==> src/rtl/latch_bank_arbiter_pkg.sv <==
// Shared definitions for the latch bank arbiter: sequencer state encoding and
// default sizing.
package latch_bank_arbiter_pkg;
  localparam int DEF_NREQ  = 4;
  localparam int DEF_WIDTH = 8;

  // Encoding 2'd3 is unreachable; the sequencer decodes it back to IDLE.
  typedef enum logic [1:0] {
    ST_IDLE  = 2'd0,
    ST_WRITE = 2'd1,
    ST_ACK   = 2'd2,
    ST_RSVD  = 2'd3
  } state_e;
endpackage

==> src/rtl/latch_bank_arbiter_rr_pick.sv <==
// Combinational round-robin picker: first set request after 'last', wrapping.
module rr_pick #(
  parameter int NREQ = 4,
  parameter int IDXW = 2
) (
  input  logic [NREQ-1:0] req_i,
  input  logic [IDXW-1:0] last_i,
  output logic [IDXW-1:0] winner_o,
  output logic            valid_o
);
  always_comb begin
    int idx;
    idx      = 0;
    winner_o = '0;
    valid_o  = |req_i;
    // Walk farthest-to-nearest so the nearest candidate after 'last' wins.
    for (int k = NREQ; k >= 1; k--) begin
      idx = int'(last_i) + k;
      if (idx >= NREQ) idx = idx - NREQ;
      if (req_i[idx]) winner_o = IDXW'(idx);
    end
  end
endmodule

==> src/rtl/latch_bank_arbiter.sv <==
// Round-robin arbitrated writer for one shared q/qbar storage register;
// each grant is a 3-cycle IDLE -> WRITE -> ACK sequence.
module latch_bank_arbiter
  import latch_bank_arbiter_pkg::*;
#(
  parameter int NREQ  = DEF_NREQ,
  parameter int WIDTH = DEF_WIDTH,
  parameter int IDXW  = 2
) (
  input  logic                  clk,
  input  logic                  rst,
  input  logic [NREQ-1:0]       req,
  input  logic [NREQ*WIDTH-1:0] wdata,
  output logic [NREQ-1:0]       ack,
  output logic                  busy,
  output logic [IDXW-1:0]       owner,
  output logic [WIDTH-1:0]      q,
  output logic [WIDTH-1:0]      qbar
);
  state_e                       state_q, state_d;
  logic [IDXW-1:0]              last_q, owner_q, win;
  logic                         any_req;
  logic [WIDTH-1:0]             hold_q, q_q;
  logic [NREQ-1:0]              ack_q;
  logic                         busy_q;
  logic                         cap_en, wr_en, done;
  logic [NREQ-1:0][WIDTH-1:0]   wdata_a;

  assign wdata_a = wdata;

  rr_pick #(.NREQ(NREQ), .IDXW(IDXW)) u_pick (
    .req_i    (req),
    .last_i   (last_q),
    .winner_o (win),
    .valid_o  (any_req)
  );

  always_ff @(posedge clk) begin
    if (rst) state_q <= ST_IDLE;
    else     state_q <= state_d;
  end

  always_comb begin
    state_d = ST_IDLE;
    case (state_q)
      ST_IDLE:  state_d = any_req ? ST_WRITE : ST_IDLE;
      ST_WRITE: state_d = ST_ACK;
      ST_ACK:   state_d = ST_IDLE;
      default:  state_d = ST_IDLE;
    endcase
  end

  always_comb begin
    cap_en = (state_q == ST_IDLE) && any_req;
    wr_en  = (state_q == ST_WRITE);
    done   = (state_q == ST_ACK);
  end

  // Pointer starts at NREQ-1 so requester 0 has first priority out of reset.
  always_ff @(posedge clk) begin
    if (rst) begin
      last_q  <= IDXW'(NREQ - 1);
      owner_q <= '0;
      hold_q  <= '0;
      q_q     <= '0;
      ack_q   <= '0;
      busy_q  <= 1'b0;
    end else begin
      ack_q <= '0;
      if (cap_en) begin
        hold_q  <= wdata_a[win];
        owner_q <= win;
        busy_q  <= 1'b1;
      end
      if (wr_en) begin
        q_q            <= hold_q;
        ack_q[owner_q] <= 1'b1;
      end
      if (done) begin
        last_q <= owner_q;
        busy_q <= 1'b0;
      end
    end
  end

  // Single stored value with a derived complement: q/qbar can never agree.
  assign q     = q_q;
  assign qbar  = ~q_q;
  assign ack   = ack_q;
  assign busy  = busy_q;
  assign owner = owner_q;
endmodule

==> config.mk <==
export PLATFORM = asap7
export DESIGN_NAME = latch_bank_arbiter
export DESIGN_NICKNAME = d
export VERILOG_FILES = /design/src/rtl/latch_bank_arbiter_pkg.sv /design/src/rtl/latch_bank_arbiter_rr_pick.sv /design/src/rtl/latch_bank_arbiter.sv
export SDC_FILE = /design/constraint.sdc
export NUM_CORES = 1
export LEC_CHECK = 0
export BUFFER_PORTS_ARGS = -buffer_cell BUFx2_ASAP7_75t_R
export CORE_MARGIN = 3
export CORE_UTILIZATION = 47
export CORNER = BC
export CTS_BUF_LIST = BUFx4_ASAP7_75t_R BUFx8_ASAP7_75t_R
export DETAILED_ROUTE_END_ITERATION = 12
export PLACE_DENSITY = 0.9
export SKIP_LAST_GASP = 1
export SYNTH_ARGS = -nofsm -noshare
export SYNTH_HDL_FRONTEND = slang
export SYNTH_SLANG_ARGS = --single-unit
export TNS_END_PERCENT = 100
==> constraint.sdc <==
# times in ps, capacitances in fF
create_clock -name clk -period 181 [get_ports clk]
set_input_delay 9.05 -clock clk [delete_from_list [all_inputs] [get_ports clk]]
set_output_delay 9.05 -clock clk [all_outputs]
set_load 0.5 [all_outputs]
Yosys cells after proc, flatten, opt, wreduce, memory -nomap -nowiden
Index checks and enable logic that the tools add are counted.
W data, S select, Z words.
{"block": "classes", "magnitude_cmp": 11, "add_sub_neg": 8, "mux": 26, "n_bitwise": 2, "eq_ne": 2, "reduce_logical": 6}
{"op": "$ge A32 B4 Y1 const B", "n": 4}
{"op": "$lt A32 B4 Y1 const B", "n": 4}
{"op": "$mux W32", "n": 4}
{"op": "$sub A32 B4 Y32 const B", "n": 4}
{"op": "$bmux W8 S2", "n": 1}
{"op": "$mux W1", "n": 10}
{"op": "$bmux W1 S2", "n": 4}
{"op": "$mux W2", "n": 4}
{"op": "$mux W8", "n": 1}
{"op": "$not A8 Y8", "n": 1}
{"op": "$add A2 B2 Y3 const B", "n": 2}
{"op": "$lt A2 B3 Y1 const B", "n": 2}
{"op": "$add A2 B3 Y4 const B", "n": 1}
{"op": "$pmux W2 S2", "n": 1}
{"op": "$reduce_or A2 Y1", "n": 2}
{"op": "$reduce_or A4 Y1", "n": 1}
{"op": "$add A2 B1 Y3 const B", "n": 1}
{"op": "$demux W1 S2", "n": 1}
{"op": "$eq A2 B1 Y1 const B", "n": 1}
{"op": "$eq A2 B2 Y1 const B", "n": 1}
{"op": "$ge A2 B1 Y1 const B", "n": 1}
{"op": "$logic_and A1 B1 Y1", "n": 2}
{"op": "$logic_not A2 Y1", "n": 1}
{"op": "$not A1 Y1", "n": 1}
{"block": "word_totals", "inputBits": 38, "out_inout_bits": 23, "register_bits": 27}

Longest topological paths before layout
Gate-level depths: netlist of run 1.
{"block": "depth", "word_depth": 12, "depth_mapped": 7, "depth_no_buf": 5}

Modules after synthesis
Synthesis of run 1 repeated with hierarchy kept, for this count alone.
{"block": "unflattened", "cells_unflattened": 170, "area_unflattened_um2": 22.439}
{"mod": "latch_bank_arbiter", "instances": 1, "cells_per_inst": 154, "seq_area_each_um2": 7.873, "area_per_inst_um2": 21.141}
{"mod": "rr_pick", "instances": 1, "cells_per_inst": 16, "seq_area_each_um2": 0.000, "area_per_inst_um2": 1.298}

Worst setup path before layout of run 1
Ideal clock, no wire load.
{"block": "synth_path", "path_kind": "register to register", "from": "register last_q[1]", "to": "register hold_q[4]", "path_slack_ps": -18.1, "n_path_buf": 1, "arrival_ps": 189.0, "path_stages_with_launch": 7, "synth_period_minus_slack_ps": 199.1, "cell_sequence": "DFFHQNx1 > AND2x4 > AO21x2 > AO221x2 > BUFx6f > AO221x1 > OA211x2"}
{"block": "synth_between", "elab_chain_len": 12}
{"element": "start, declared", "line": "latch_bank_arbiter.sv:21", "text": "logic [IDXW-1:0] last_q, owner_q, win;"}
{"element": "start signal, assigned", "line": "latch_bank_arbiter.sv:62", "text": "last_q <= IDXW'(NREQ - 1);"}
{"element": "start signal, assigned", "line": "latch_bank_arbiter.sv:80", "text": "last_q <= owner_q;"}
{"element": "$add A2 B3 Y4", "line": "latch_bank_arbiter_rr_pick.sv:18", "text": "idx = int'(last_i) + k;"}
{"element": "$sub A32 B4 Y32 or $ge A32 B4 Y1 (tied branches)", "line": "latch_bank_arbiter_rr_pick.sv:19", "text": "if (idx >= NREQ) idx = idx - NREQ;"}
{"element": "$mux W32", "line": "latch_bank_arbiter_rr_pick.sv:19"}
{"element": "$bmux W1 S2", "line": "latch_bank_arbiter_rr_pick.sv:20", "text": "if (req_i[idx]) winner_o = IDXW'(idx);"}
{"element": "$mux W1 (implied by the code) (2 in a row)", "line": "latch_bank_arbiter_rr_pick.sv:20"}
{"element": "$mux W2 (3 in a row)", "line": "latch_bank_arbiter_rr_pick.sv:20"}
{"element": "$mux W2 *", "line": "latch_bank_arbiter_rr_pick.sv:20"}
{"element": "$bmux W8 S2 *", "line": "latch_bank_arbiter.sv:71", "text": "hold_q <= wdata_a[win];"}
{"element": "$mux W8 (implied by the code) *", "line": "latch_bank_arbiter.sv:71"}
{"element": "end signal, assigned", "line": "latch_bank_arbiter.sv:71"}
{"element": "end, declared", "line": "latch_bank_arbiter.sv:23", "text": "logic [WIDTH-1:0] hold_q, q_q;"}
Every way passes the cells marked *; elsewhere a longest branch is shown, timed or not. The select of a mux whose other input is x is not followed.
A chain may end at the register's enable or synchronous reset.

Final worst setup path of run 1
{"block": "layout_path", "from": "register last_q[1]", "to": "register hold_q[2]"}
The elaborated chain is that of the path after synthesis.

==> results of run 1 <==
kinds of logic (layout without fill, tap and decap cells):
kind of cell	after synthesis	after routing
buffers and inverters	44	117
AO/OA/AOI/OAI	71	72
AND/OR/NAND/NOR	35	36
flip-flops	27	27
registers in the layout (all words and copies together), names as in the netlist:
name,count
hold_q,8
last_q,2
owner,2
busy,1
q,8
ack,4
state_q,2
synthesized netlist by cell type:
master,n,area share [%]
INVx1,30,5.9
DFFHQNx1,27,35
OA211x2,24,13
AO21x1,12,4.7
AND2x2,11,4.3
AOI21x1,10,5.2
AO32x1,9,4.7
BUFx2,8,2.6
AO221x1,7,4.6
NAND2x1,7,2.7
AND3x1,6,2.4
OR3x1,4,1.6
INVx2,3,0.78
OR4x1,3,1.4
BUFx6f,2,1.3
AND2x4,1,0.65
AO211x2,1,1.0
AO21x2,1,0.46
AO221x2,1,0.72
AO222x2,1,0.78
AO22x1,1,0.59
AO31x2,1,1.0
AOI211x1,1,0.78
AOI221x1,1,0.92
BUFx3,1,0.39
NAND3x2,1,1.3
NOR2x1,1,0.39
OA21x2,1,0.46
OR2x2,1,0.39
critical path: stages (launching register included):
cell and delay (ps):
DFFHQNx2 54, AND2x4 19, AO21x2 21, AO221x2 32, AO221x1 24, OA211x2 25
cell type report:
type	count	area, um^2
multi-input cells	108	12.4
inverters	33	1.49
clock buffers	4	0.408
well taps	48	1.40
fillers	227	14.9
flip-flops and latches	27	7.89
repair buffers	80	6.01
power by group:
group          leakage, nW  switching (mW)  internal [mW]
Clock                0.304          0.0653         0.0532
Sequential            4.31          0.0206          0.260
Combinational         12.7          0.0839          0.107
worst paths after layout:
kind / endpoint / startpoint / slack (ps) / cells after the start
max: hold_q[2] / last_q[1] / 2 / 5
min: hold_q[5] / wdata[29] / 1 / 3
max reg2reg: hold_q[2] / last_q[1] / 2 / 5
min reg2reg: busy / busy / 41 / 1
per-layer routing:
metal | track usage, % | wire (um) | vias up | part of all wire (%)
M1 | - | - | 796 | -
M6 | 0 | 0 | 0 | 0
M4 | 4.45 | 137 | 23 | 23
M3 | 6.75 | 228 | 154 | 39
M7 | 0 | 0 | - | 0
M2 | 7.52 | 192 | 973 | 33
M5 | 1.76 | 31 | 0 | 5.3
stage by stage:
step                setup WS (ps)  hold WS (ps)  TNS [ps]
floorplan                   -12.1          13.6     -83.2
global placement            -5.13          40.5     -30.8
detailed placement          -7.75          40.6     -52.5
CTS                         0.835         0.446         0
global route                -1.00          1.14     -1.95
finish                       2.47          1.21         0
repair_timing:
action | in CTS | in global routing
resized for setup | 4 | 1
setup endpoints to repair | 8 | 6
hold buffers | 8 | 0
setup buffers | 0 | 0
pin swaps | 7 | 3
cloned | 1 | 1
endpoints found under the hold margin | 10 | 0
==> flow_metrics.tcl, run 1 <==
set metrics [dict create \
    outcome "completed" \
    numCtsBuffers 3 \
    drt_iter0_drc 91 \
    holdCritPathClass "in2reg" \
    synthSimpleGateAreaFrac_pct 15.1 \
    worst-slew-pin-transition_ps 49.1 \
    layout.cells.most_common "BUFx2" \
    non_filler_cell_area_final_um2 29.6 \
    post-route-util_pct 66.5 \
    syn_area_um2 22.3 \
    final.period_utilization_pct 98.6 \
    drt_pre_antenna_iters 4 \
    worstPathMaxFanout 8 \
    clock_sink_count 27 \
    ys_ff_latch 27 \
    max_fclk_mhz 5600 \
    dominant_combinational_cell_family_by_area_after_synthesis "compound AO/OA/AOI/OAI gates" \
    cts_h_tree_lvls 1 \
    grt_pass1_wl_um 874 \
    category_of_the_critical_setup_timing_path "reg2reg" \
    timing.final.max_slew_violations 0 \
    clk_path_buf_depth 2 \
    first_global_vias 1757 \
    vdd_ir_drop_max_v 0.00515 \
    rsz0062_at_grt "true" \
    hold_violations 0 \
    routed-via-count 1946 \
    distinct_cell_type_count_after_synthesis 29 \
    synth_compound_area_share_pct 38.6 \
    most-common-layout-cells "BUFx2, INVx1, DFFHQNx1" \
    pin_count 61 \
    total_power_mw 0.589 \
    layout-drive-gt1-share_pct 54.4 \
    wire_per_inst_um 1.97 \
    nets 291 \
    port-buffer-count 60 \
    die_y_um 12.9 \
    ant_cells 0 \
    clk-insertion-delay-late_ps 41 \
    synth_fp_nets 215 \
    route.antenna.remaining_nets 0 \
    final.min_clock_period_ps 179 \
    core-area_um2 44.4 \
    synth-adder-area-share_pct 0 \
    detailedPlacementHpwl_um 494 \
    starting_utilization_of_the_core_area_pct 50.2 \
    postRouteWirelength_um 590 \
    crit_arrival_ps 219 \
    setup.worst_path.end_class "flop" \
    setup_viol 0 \
    yosys_warnings 1 \
    post_dp_cell_area_um2 28.3 \
    clock_tree_from_tritoncts "built" \
    worst_slew_margin_rel_pct 84.7 \
    maxCapViolCount 0 \
    power_leakage_nw 17.3 \
    finalWeightedCongestion 0.505 \
    finish.cell_count_without_fillers 300 \
    synth_cells 177 \
    grt_start_max_net_pins 16 \
    fp.dieW_um 12.9 \
    ys_seq_area_share_pct 35.3 \
    fp-row-count 24 \
    area_growth_pct 32.6 \
    clock-root-buffer "BUFx4" \
    syn-mean-instance-area_um2 0.126 \
    critical_path.startpoint_type "flop" \
    power_density_mw_per_mm2 19900 \
    drcViolationCount 0 \
    synth-xor-area-share_pct 0 \
    vias_per_cell 6.49 \
    fp.dieArea_um2 166 \
    skew_ps 2.62 \
    reg_clk_slew_reported_paths_ps 20 \
    worst_ep_required_time_ps 221 \
    globalRoute.totalOverflow 0 \
    gr-usage-all-layers_pct 4.11 \
    placed_cells_incl_taps 287 \
]
(Power assumes the default switching activity.)
==> run 2: changes to the inputs <==
--- a/config.mk
+++ b/config.mk
@@ -6,12 +6,14 @@
 export NUM_CORES = 1
 export LEC_CHECK = 0
 export BUFFER_PORTS_ARGS = -buffer_cell BUFx2_ASAP7_75t_R
+export CELL_PAD_IN_SITES_DETAIL_PLACEMENT = 2
+export CELL_PAD_IN_SITES_GLOBAL_PLACEMENT = 2
 export CORE_MARGIN = 3
-export CORE_UTILIZATION = 47
+export CORE_UTILIZATION = 29
 export CORNER = BC
 export CTS_BUF_LIST = BUFx4_ASAP7_75t_R BUFx8_ASAP7_75t_R
 export DETAILED_ROUTE_END_ITERATION = 12
-export PLACE_DENSITY = 0.9
+export PLACE_DENSITY = 0.91
 export SKIP_LAST_GASP = 1
 export SYNTH_ARGS = -nofsm -noshare
 export SYNTH_HDL_FRONTEND = slang
==> run 2 against run 1 <==
  * Non-clock buffer count is 5 higher
  * Worst setup slack got worse by 5.8 ps
  * Highest routed layer unchanged
  * Wire length increased by 22%
  * Flip-flop and latch count is the same
  * Cell area is 2.7% higher
  * Largest power group unchanged
  * Critical endpoint unchanged
  * Global-route usage decreased by 0.27 points
  * The run now ends with negative setup slack unresolved
  * Critical path depth increased by 1
  * Power rose by 1.7%
  * Fmax fell by 3.1%
  * Sequential share of layout area shrank 0.71 points
  * Final cell count increased by 6.0%
==> flow_metrics.tcl, run 2 (synthesized netlist as in run 1, its figures left out) <==
set metrics [dict create \
    gr-usage-all-layers_pct 3.83 \
    routed-via-count 1999 \
    ant_cells 0 \
    power_leakage_nw 17.8 \
    post_dp_cell_area_um2 28.8 \
    post-route-util_pct 41.7 \
    crit_arrival_ps 225 \
    clock_tree_from_tritoncts "built" \
    worstPathMaxFanout 8 \
    setup.reg_to_reg.worst_slack_ps -3 \
    setup_viol 7 \
    total_switching_power_mw 0.176 \
    cts_h_tree_lvls 1 \
    core-area_um2 72.8 \
    reg2reg_from "last_q[1]" \
    nets 295 \
    most-common-layout-cells "BUFx2, INVx1, DFFHQNx1" \
    layout.cells.most_common "BUFx2" \
    critical_path.startpoint_type "flop" \
    fp.dieArea_um2 218 \
    grt_start_max_net_pins 16 \
    fp-row-count 31 \
    detailedPlacementHpwl_um 590 \
    clock_sink_count 27 \
    globalRoute.totalOverflow 0 \
    preCtsSetupSlack_ps -10.6 \
    power.share.combinational_pct 32.9 \
    holdCritPathClass "in2reg" \
    final.period_utilization_pct 102 \
    reg_clk_slew_reported_paths_ps 21 \
    finalWeightedCongestion 0.517 \
    outcome "finished, violations left" \
    power_density_mw_per_mm2 19700 \
    reg2reg_depth 6 \
    worst_slew_margin_rel_pct 84.2 \
    max_fclk_mhz 5430 \
    intPower_mw 0.423 \
    skew_ps 2.19 \
    vias_per_cell 6.29 \
    drcViolationCount 0 \
    total_power_mw 0.599 \
    gr-usage-m4_pct 3.22 \
    groute.layer.m2.usage_pct 7.24 \
    p_clk_share_pct 20.2 \
    area_growth_pct 36.2 \
    hold_end "hold_q[6]" \
    grt_pass1_wl_um 1060 \
    worst_ep_required_time_ps 222 \
    die_y_um 14.8 \
    min_from "wdata[30]" \
    clk_path_buf_depth 2 \
    setup.worst_path.end_class "flop" \
    starting_utilization_of_the_core_area_pct 30.6 \
    fp.dieW_um 14.8 \
    timing.final.max_slew_violations 0 \
    placed_cells_incl_taps 303 \
    fin_setup_tns_ps -20.5 \
    rsz0062_at_grt "true" \
    worst-slew-pin-transition_ps 50.6 \
    final.min_clock_period_ps 184 \
    p_seq_share_pct 46.9 \
    hold_violations 0 \
    layout-drive-gt1-share_pct 55.5 \
    drt_iter0_drc 57 \
    route.antenna.remaining_nets 0 \
    worst_r2r_dst "hold_q[2]" \
    clock-root-buffer "BUFx4" \
    non_filler_cell_area_final_um2 30.4 \
    failed_checks "negative setup slack" \
    port-buffer-count 60 \
    category_of_the_critical_setup_timing_path "reg2reg" \
    drt_pre_antenna_iters 4 \
    final_critical_path_setup_slack_ps -3.32 \
    grt_most_used_layer "M2" \
    vdd_ir_drop_max_v 0.00435 \
    wire_per_inst_um 2.25 \
    numCtsBuffers 3 \
    min_path_cells 3 \
    first_global_vias 1937 \
    whs_ps 6.01 \
    clk-insertion-delay-late_ps 41 \
    global_route.usage.m3_pct 6.80 \
    switching_share_pct 29.4 \
    finish.cell_count_without_fillers 318 \
    pin_count 61 \
    postRouteWirelength_um 717 \
    maxCapViolCount 0 \
]
==> run 2: worst max path at each step <==
stage                          from   endpoint  slack [ps]  cells past startpoint
after floorplan           last_q[1]  hold_q[4]         -12                      6
after global placement    last_q[1]  hold_q[6]          -6                      5
after detailed placement  last_q[1]  hold_q[2]         -11                      6
after CTS                 last_q[1]  hold_q[4]          -3                      6
after global routing      last_q[1]  hold_q[4]          -7                      6
final                     last_q[1]  hold_q[2]          -3                      6
==> run 2: timing repair <==
item,4_1_cts,5_1_grt
gates resized for setup,1,5
hold endpoints to repair,9,1
setup buffers,1,0
gates cloned,1,0
endpoints found under the setup margin,8,8
pin swaps,7,4
hold buffers,8,1
==> run 2: worst max-delay path: stages, from the launching register on <==
cell	delay [ps]
DFFHQNx2	53
INVx2	12
BUFx3	16
AO32x1	25
AO211x2	26
AO221x1	24
OA211x2	25
==> run 2: final cells by class <==
cell class	instances	area (um^2)
Inverter	33	1.49
Multi-Input combinational cell	107	12.3
Tap cell	62	1.81
Timing Repair Buffer	85	6.49
Clock buffer	4	0.408
Fill cell	478	42.4
Sequential cell	27	7.89
==> run 2: layer usage <==
layer  vias to the layer above  wire length [um]
M1                         802                 -
M2                        1033               248
M3                         133               298
M4                          31               124
M5                           0                45
M6                           0                 0
M7                           -                 0
==> run 2: power groups by stage <==
| stage | clock network [mW] | registers, mW | logic (mW) |
|---|---|---|---|
| 6_report | 0.121 | 0.281 | 0.197 |
| 5_1_grt | 0.129 | 0.283 | 0.209 |
| 4_1_cts | 0.123 | 0.281 | 0.197 |
| 3_5_place_dp | 0 | 0.290 | 0.190 |
| 3_3_place_gp | 0 | 0.289 | 0.188 |
| 2_1_floorplan | 0 | 0.286 | 0.131 |
==> run 3: changes to the inputs <==
--- a/config.mk
+++ b/config.mk
@@ -14,6 +14,7 @@
 export CTS_BUF_LIST = BUFx4_ASAP7_75t_R BUFx8_ASAP7_75t_R
 export DETAILED_ROUTE_END_ITERATION = 12
 export PLACE_DENSITY = 0.91
+export SKIP_CTS_REPAIR_TIMING = 1
 export SKIP_LAST_GASP = 1
 export SYNTH_ARGS = -nofsm -noshare
 export SYNTH_HDL_FRONTEND = slang
==> run 3 against run 2 <==
  * The run still ends with negative setup slack unresolved
  * Die area unchanged
  * Critical path type unchanged
  * Sequential power about the same
  * Critical path depth unchanged
  * Critical endpoint unchanged
  * Highest routed layer unchanged
  * Cell area down 0.34%
  * Wire length down 0.14%
==> flow_metrics.tcl, run 3 (synthesized netlist as in run 1, its figures left out) <==
set metrics [dict create \
    clk-insertion-delay-late_ps 41 \
    cts_h_tree_lvls 1 \
    failed_checks "negative setup slack" \
    gr-usage-all-layers_pct 3.68 \
    grt_start_max_net_pins 17 \
    m4_length_um 126 \
    worst_ep_required_time_ps 222 \
    total_switching_power_mw 0.177 \
    critical_path.max_stage_delay_ps 53 \
    fp.dieArea_um2 218 \
    numCtsBuffers 3 \
    drcViolationCount 0 \
    finish.cell_count_without_fillers 317 \
    vias_per_cell 6.27 \
    final_critical_path_setup_slack_ps -4.59 \
    drt_iter0_drc 52 \
    timing.critical_path.buf_inv 2 \
    final.period_utilization_pct 103 \
    crit_arrival_ps 227 \
    power_density_mw_per_mm2 19800 \
    path_cells "INVx2, BUFx3, AO32x1, AO211x2, AO221x1, OA211x2" \
    timing.final.max_slew_violations 0 \
    nets 294 \
    wl_m3_um 296 \
    worst_r2r_dst "hold_q[2]" \
    final.min_clock_period_ps 186 \
    fp.dieW_um 14.8 \
    worst-slew-pin-transition_ps 50.3 \
    reg2reg_depth 6 \
    area_growth_pct 35.7 \
    min_from "wdata[29]" \
    intPower_mw 0.422 \
    drt_pre_antenna_iters 4 \
    reg2reg_from "last_q[1]" \
    skew_ps 2.65 \
    ant_cells 0 \
    wire_per_inst_um 2.26 \
    detailedPlacementHpwl_um 590 \
    most-common-layout-cells "BUFx2, INVx1, DFFHQNx1" \
    clock-root-buffer "BUFx4" \
    route.antenna.remaining_nets 0 \
    fin_setup_tns_ps -23.6 \
    grt_pass1_wl_um 1020 \
    setup_viol 7 \
    max_fclk_mhz 5390 \
    hold_violations 0 \
    vdd_ir_drop_max_v 0.00433 \
    min_path_cells 3 \
    die_y_um 14.8 \
    first_global_vias 1862 \
    placed_cells_incl_taps 303 \
    switching_share_pct 29.6 \
    pin_count 61 \
    starting_utilization_of_the_core_area_pct 30.6 \
    port-buffer-count 60 \
    p_seq_share_pct 46.9 \
    globalRoute.totalOverflow 0 \
    timing.critical_path.slowest_stage_cell "DFFHQNx2" \
    power_leakage_nw 17.7 \
    category_of_the_critical_setup_timing_path "reg2reg" \
    critical_path.startpoint_type "flop" \
    fp-row-count 31 \
    whs_ps 0.111 \
    crit_family "compound AO/OA/AOI/OAI gates" \
    setup.reg_to_reg.worst_slack_ps -5 \
    hold_end "hold_q[5]" \
    reg_clk_slew_reported_paths_ps 21 \
    postRouteWirelength_um 716 \
    rsz0062_at_grt "true" \
    maxCapViolCount 0 \
    layout.cells.most_common "BUFx2" \
    clock_tree_from_tritoncts "built" \
    routed-via-count 1989 \
    holdCritPathClass "in2reg" \
    finalWeightedCongestion 0.517 \
    m2_length_um 252 \
    outcome "finished, violations left" \
    p_clk_share_pct 20.3 \
    clk_path_buf_depth 2 \
    preCtsSetupSlack_ps -10.6 \
    worst_slew_margin_rel_pct 84.3 \
    power.share.combinational_pct 32.8 \
    core-area_um2 72.8 \
    clock_sink_count 27 \
    layout-drive-gt1-share_pct 54.5 \
    setup.worst_path.end_class "flop" \
    worstPathMaxFanout 8 \
]
[run 3: changes by cell type in the layout (fill, tap and decap cells not counted)]
cell,previous run,this run
AO221x1,7,8
AO221x2,2,1
OR3x1,3,4
BUFx2,69,68
OR3x2,1,0
[run 3: layer usage]
| metal | part of all wire, % | track usage (%) | vias to the layer above |
|---|---|---|---|
| M6 | 0 | 0 | 0 |
| M7 | 0 | 0 | - |
| M1 | - | - | 800 |
| M2 | 35 | 7.05 | 1033 |
| M4 | 18 | 3.13 | 28 |
| M5 | 5.6 | 1.54 | 0 |
| M3 | 41 | 6.49 | 128 |
[run 3: power by group through the flow]
stage,Combinational (mW),Clock (mW),Sequential (mW)
6_report,0.197,0.122,0.281
5_1_grt,0.208,0.129,0.283
4_1_cts,0.191,0.123,0.281
3_5_place_dp,0.190,0,0.290
3_3_place_gp,0.188,0,0.289
2_1_floorplan,0.131,0,0.286
[run 3: worst max path at each step]
stage	start	endpoint	slack, ps	depth (start not counted)
global route	last_q[1]	hold_q[2]	-8	6
finish	last_q[1]	hold_q[2]	-5	6
global placement	last_q[1]	hold_q[6]	-6	5
CTS	last_q[1]	hold_q[6]	-7	6
floorplan	last_q[1]	hold_q[4]	-12	6
detailed placement	last_q[1]	hold_q[2]	-11	6
[run 3: layout make-up]
type	count	area, um^2
Timing Repair Buffer	84	6.42
Clock buffer	4	0.408
Tap cell	62	1.81
Multi-Input combinational cell	107	12.2
Inverter	33	1.49
Fill cell	481	42.5
Sequential cell	27	7.89
[run 3: stage by stage]
step / util (%) / power, mW / area (um^2)
after floorplan: - / 0.417 / 22.3
after global placement: 39.6 / 0.477 / 28.8
after detailed placement: 39.6 / 0.480 / 28.8
after CTS: 40.2 / 0.595 / 29.2
after global routing: 41.6 / 0.620 / 30.3
final: 41.6 / 0.599 / 30.3
[run 3: worst register-to-register path: cells and delay by family (launching register included)]
family,cells,stage delay [ps]
compound gates,4,104
flops,1,53
buf+inv,2,29
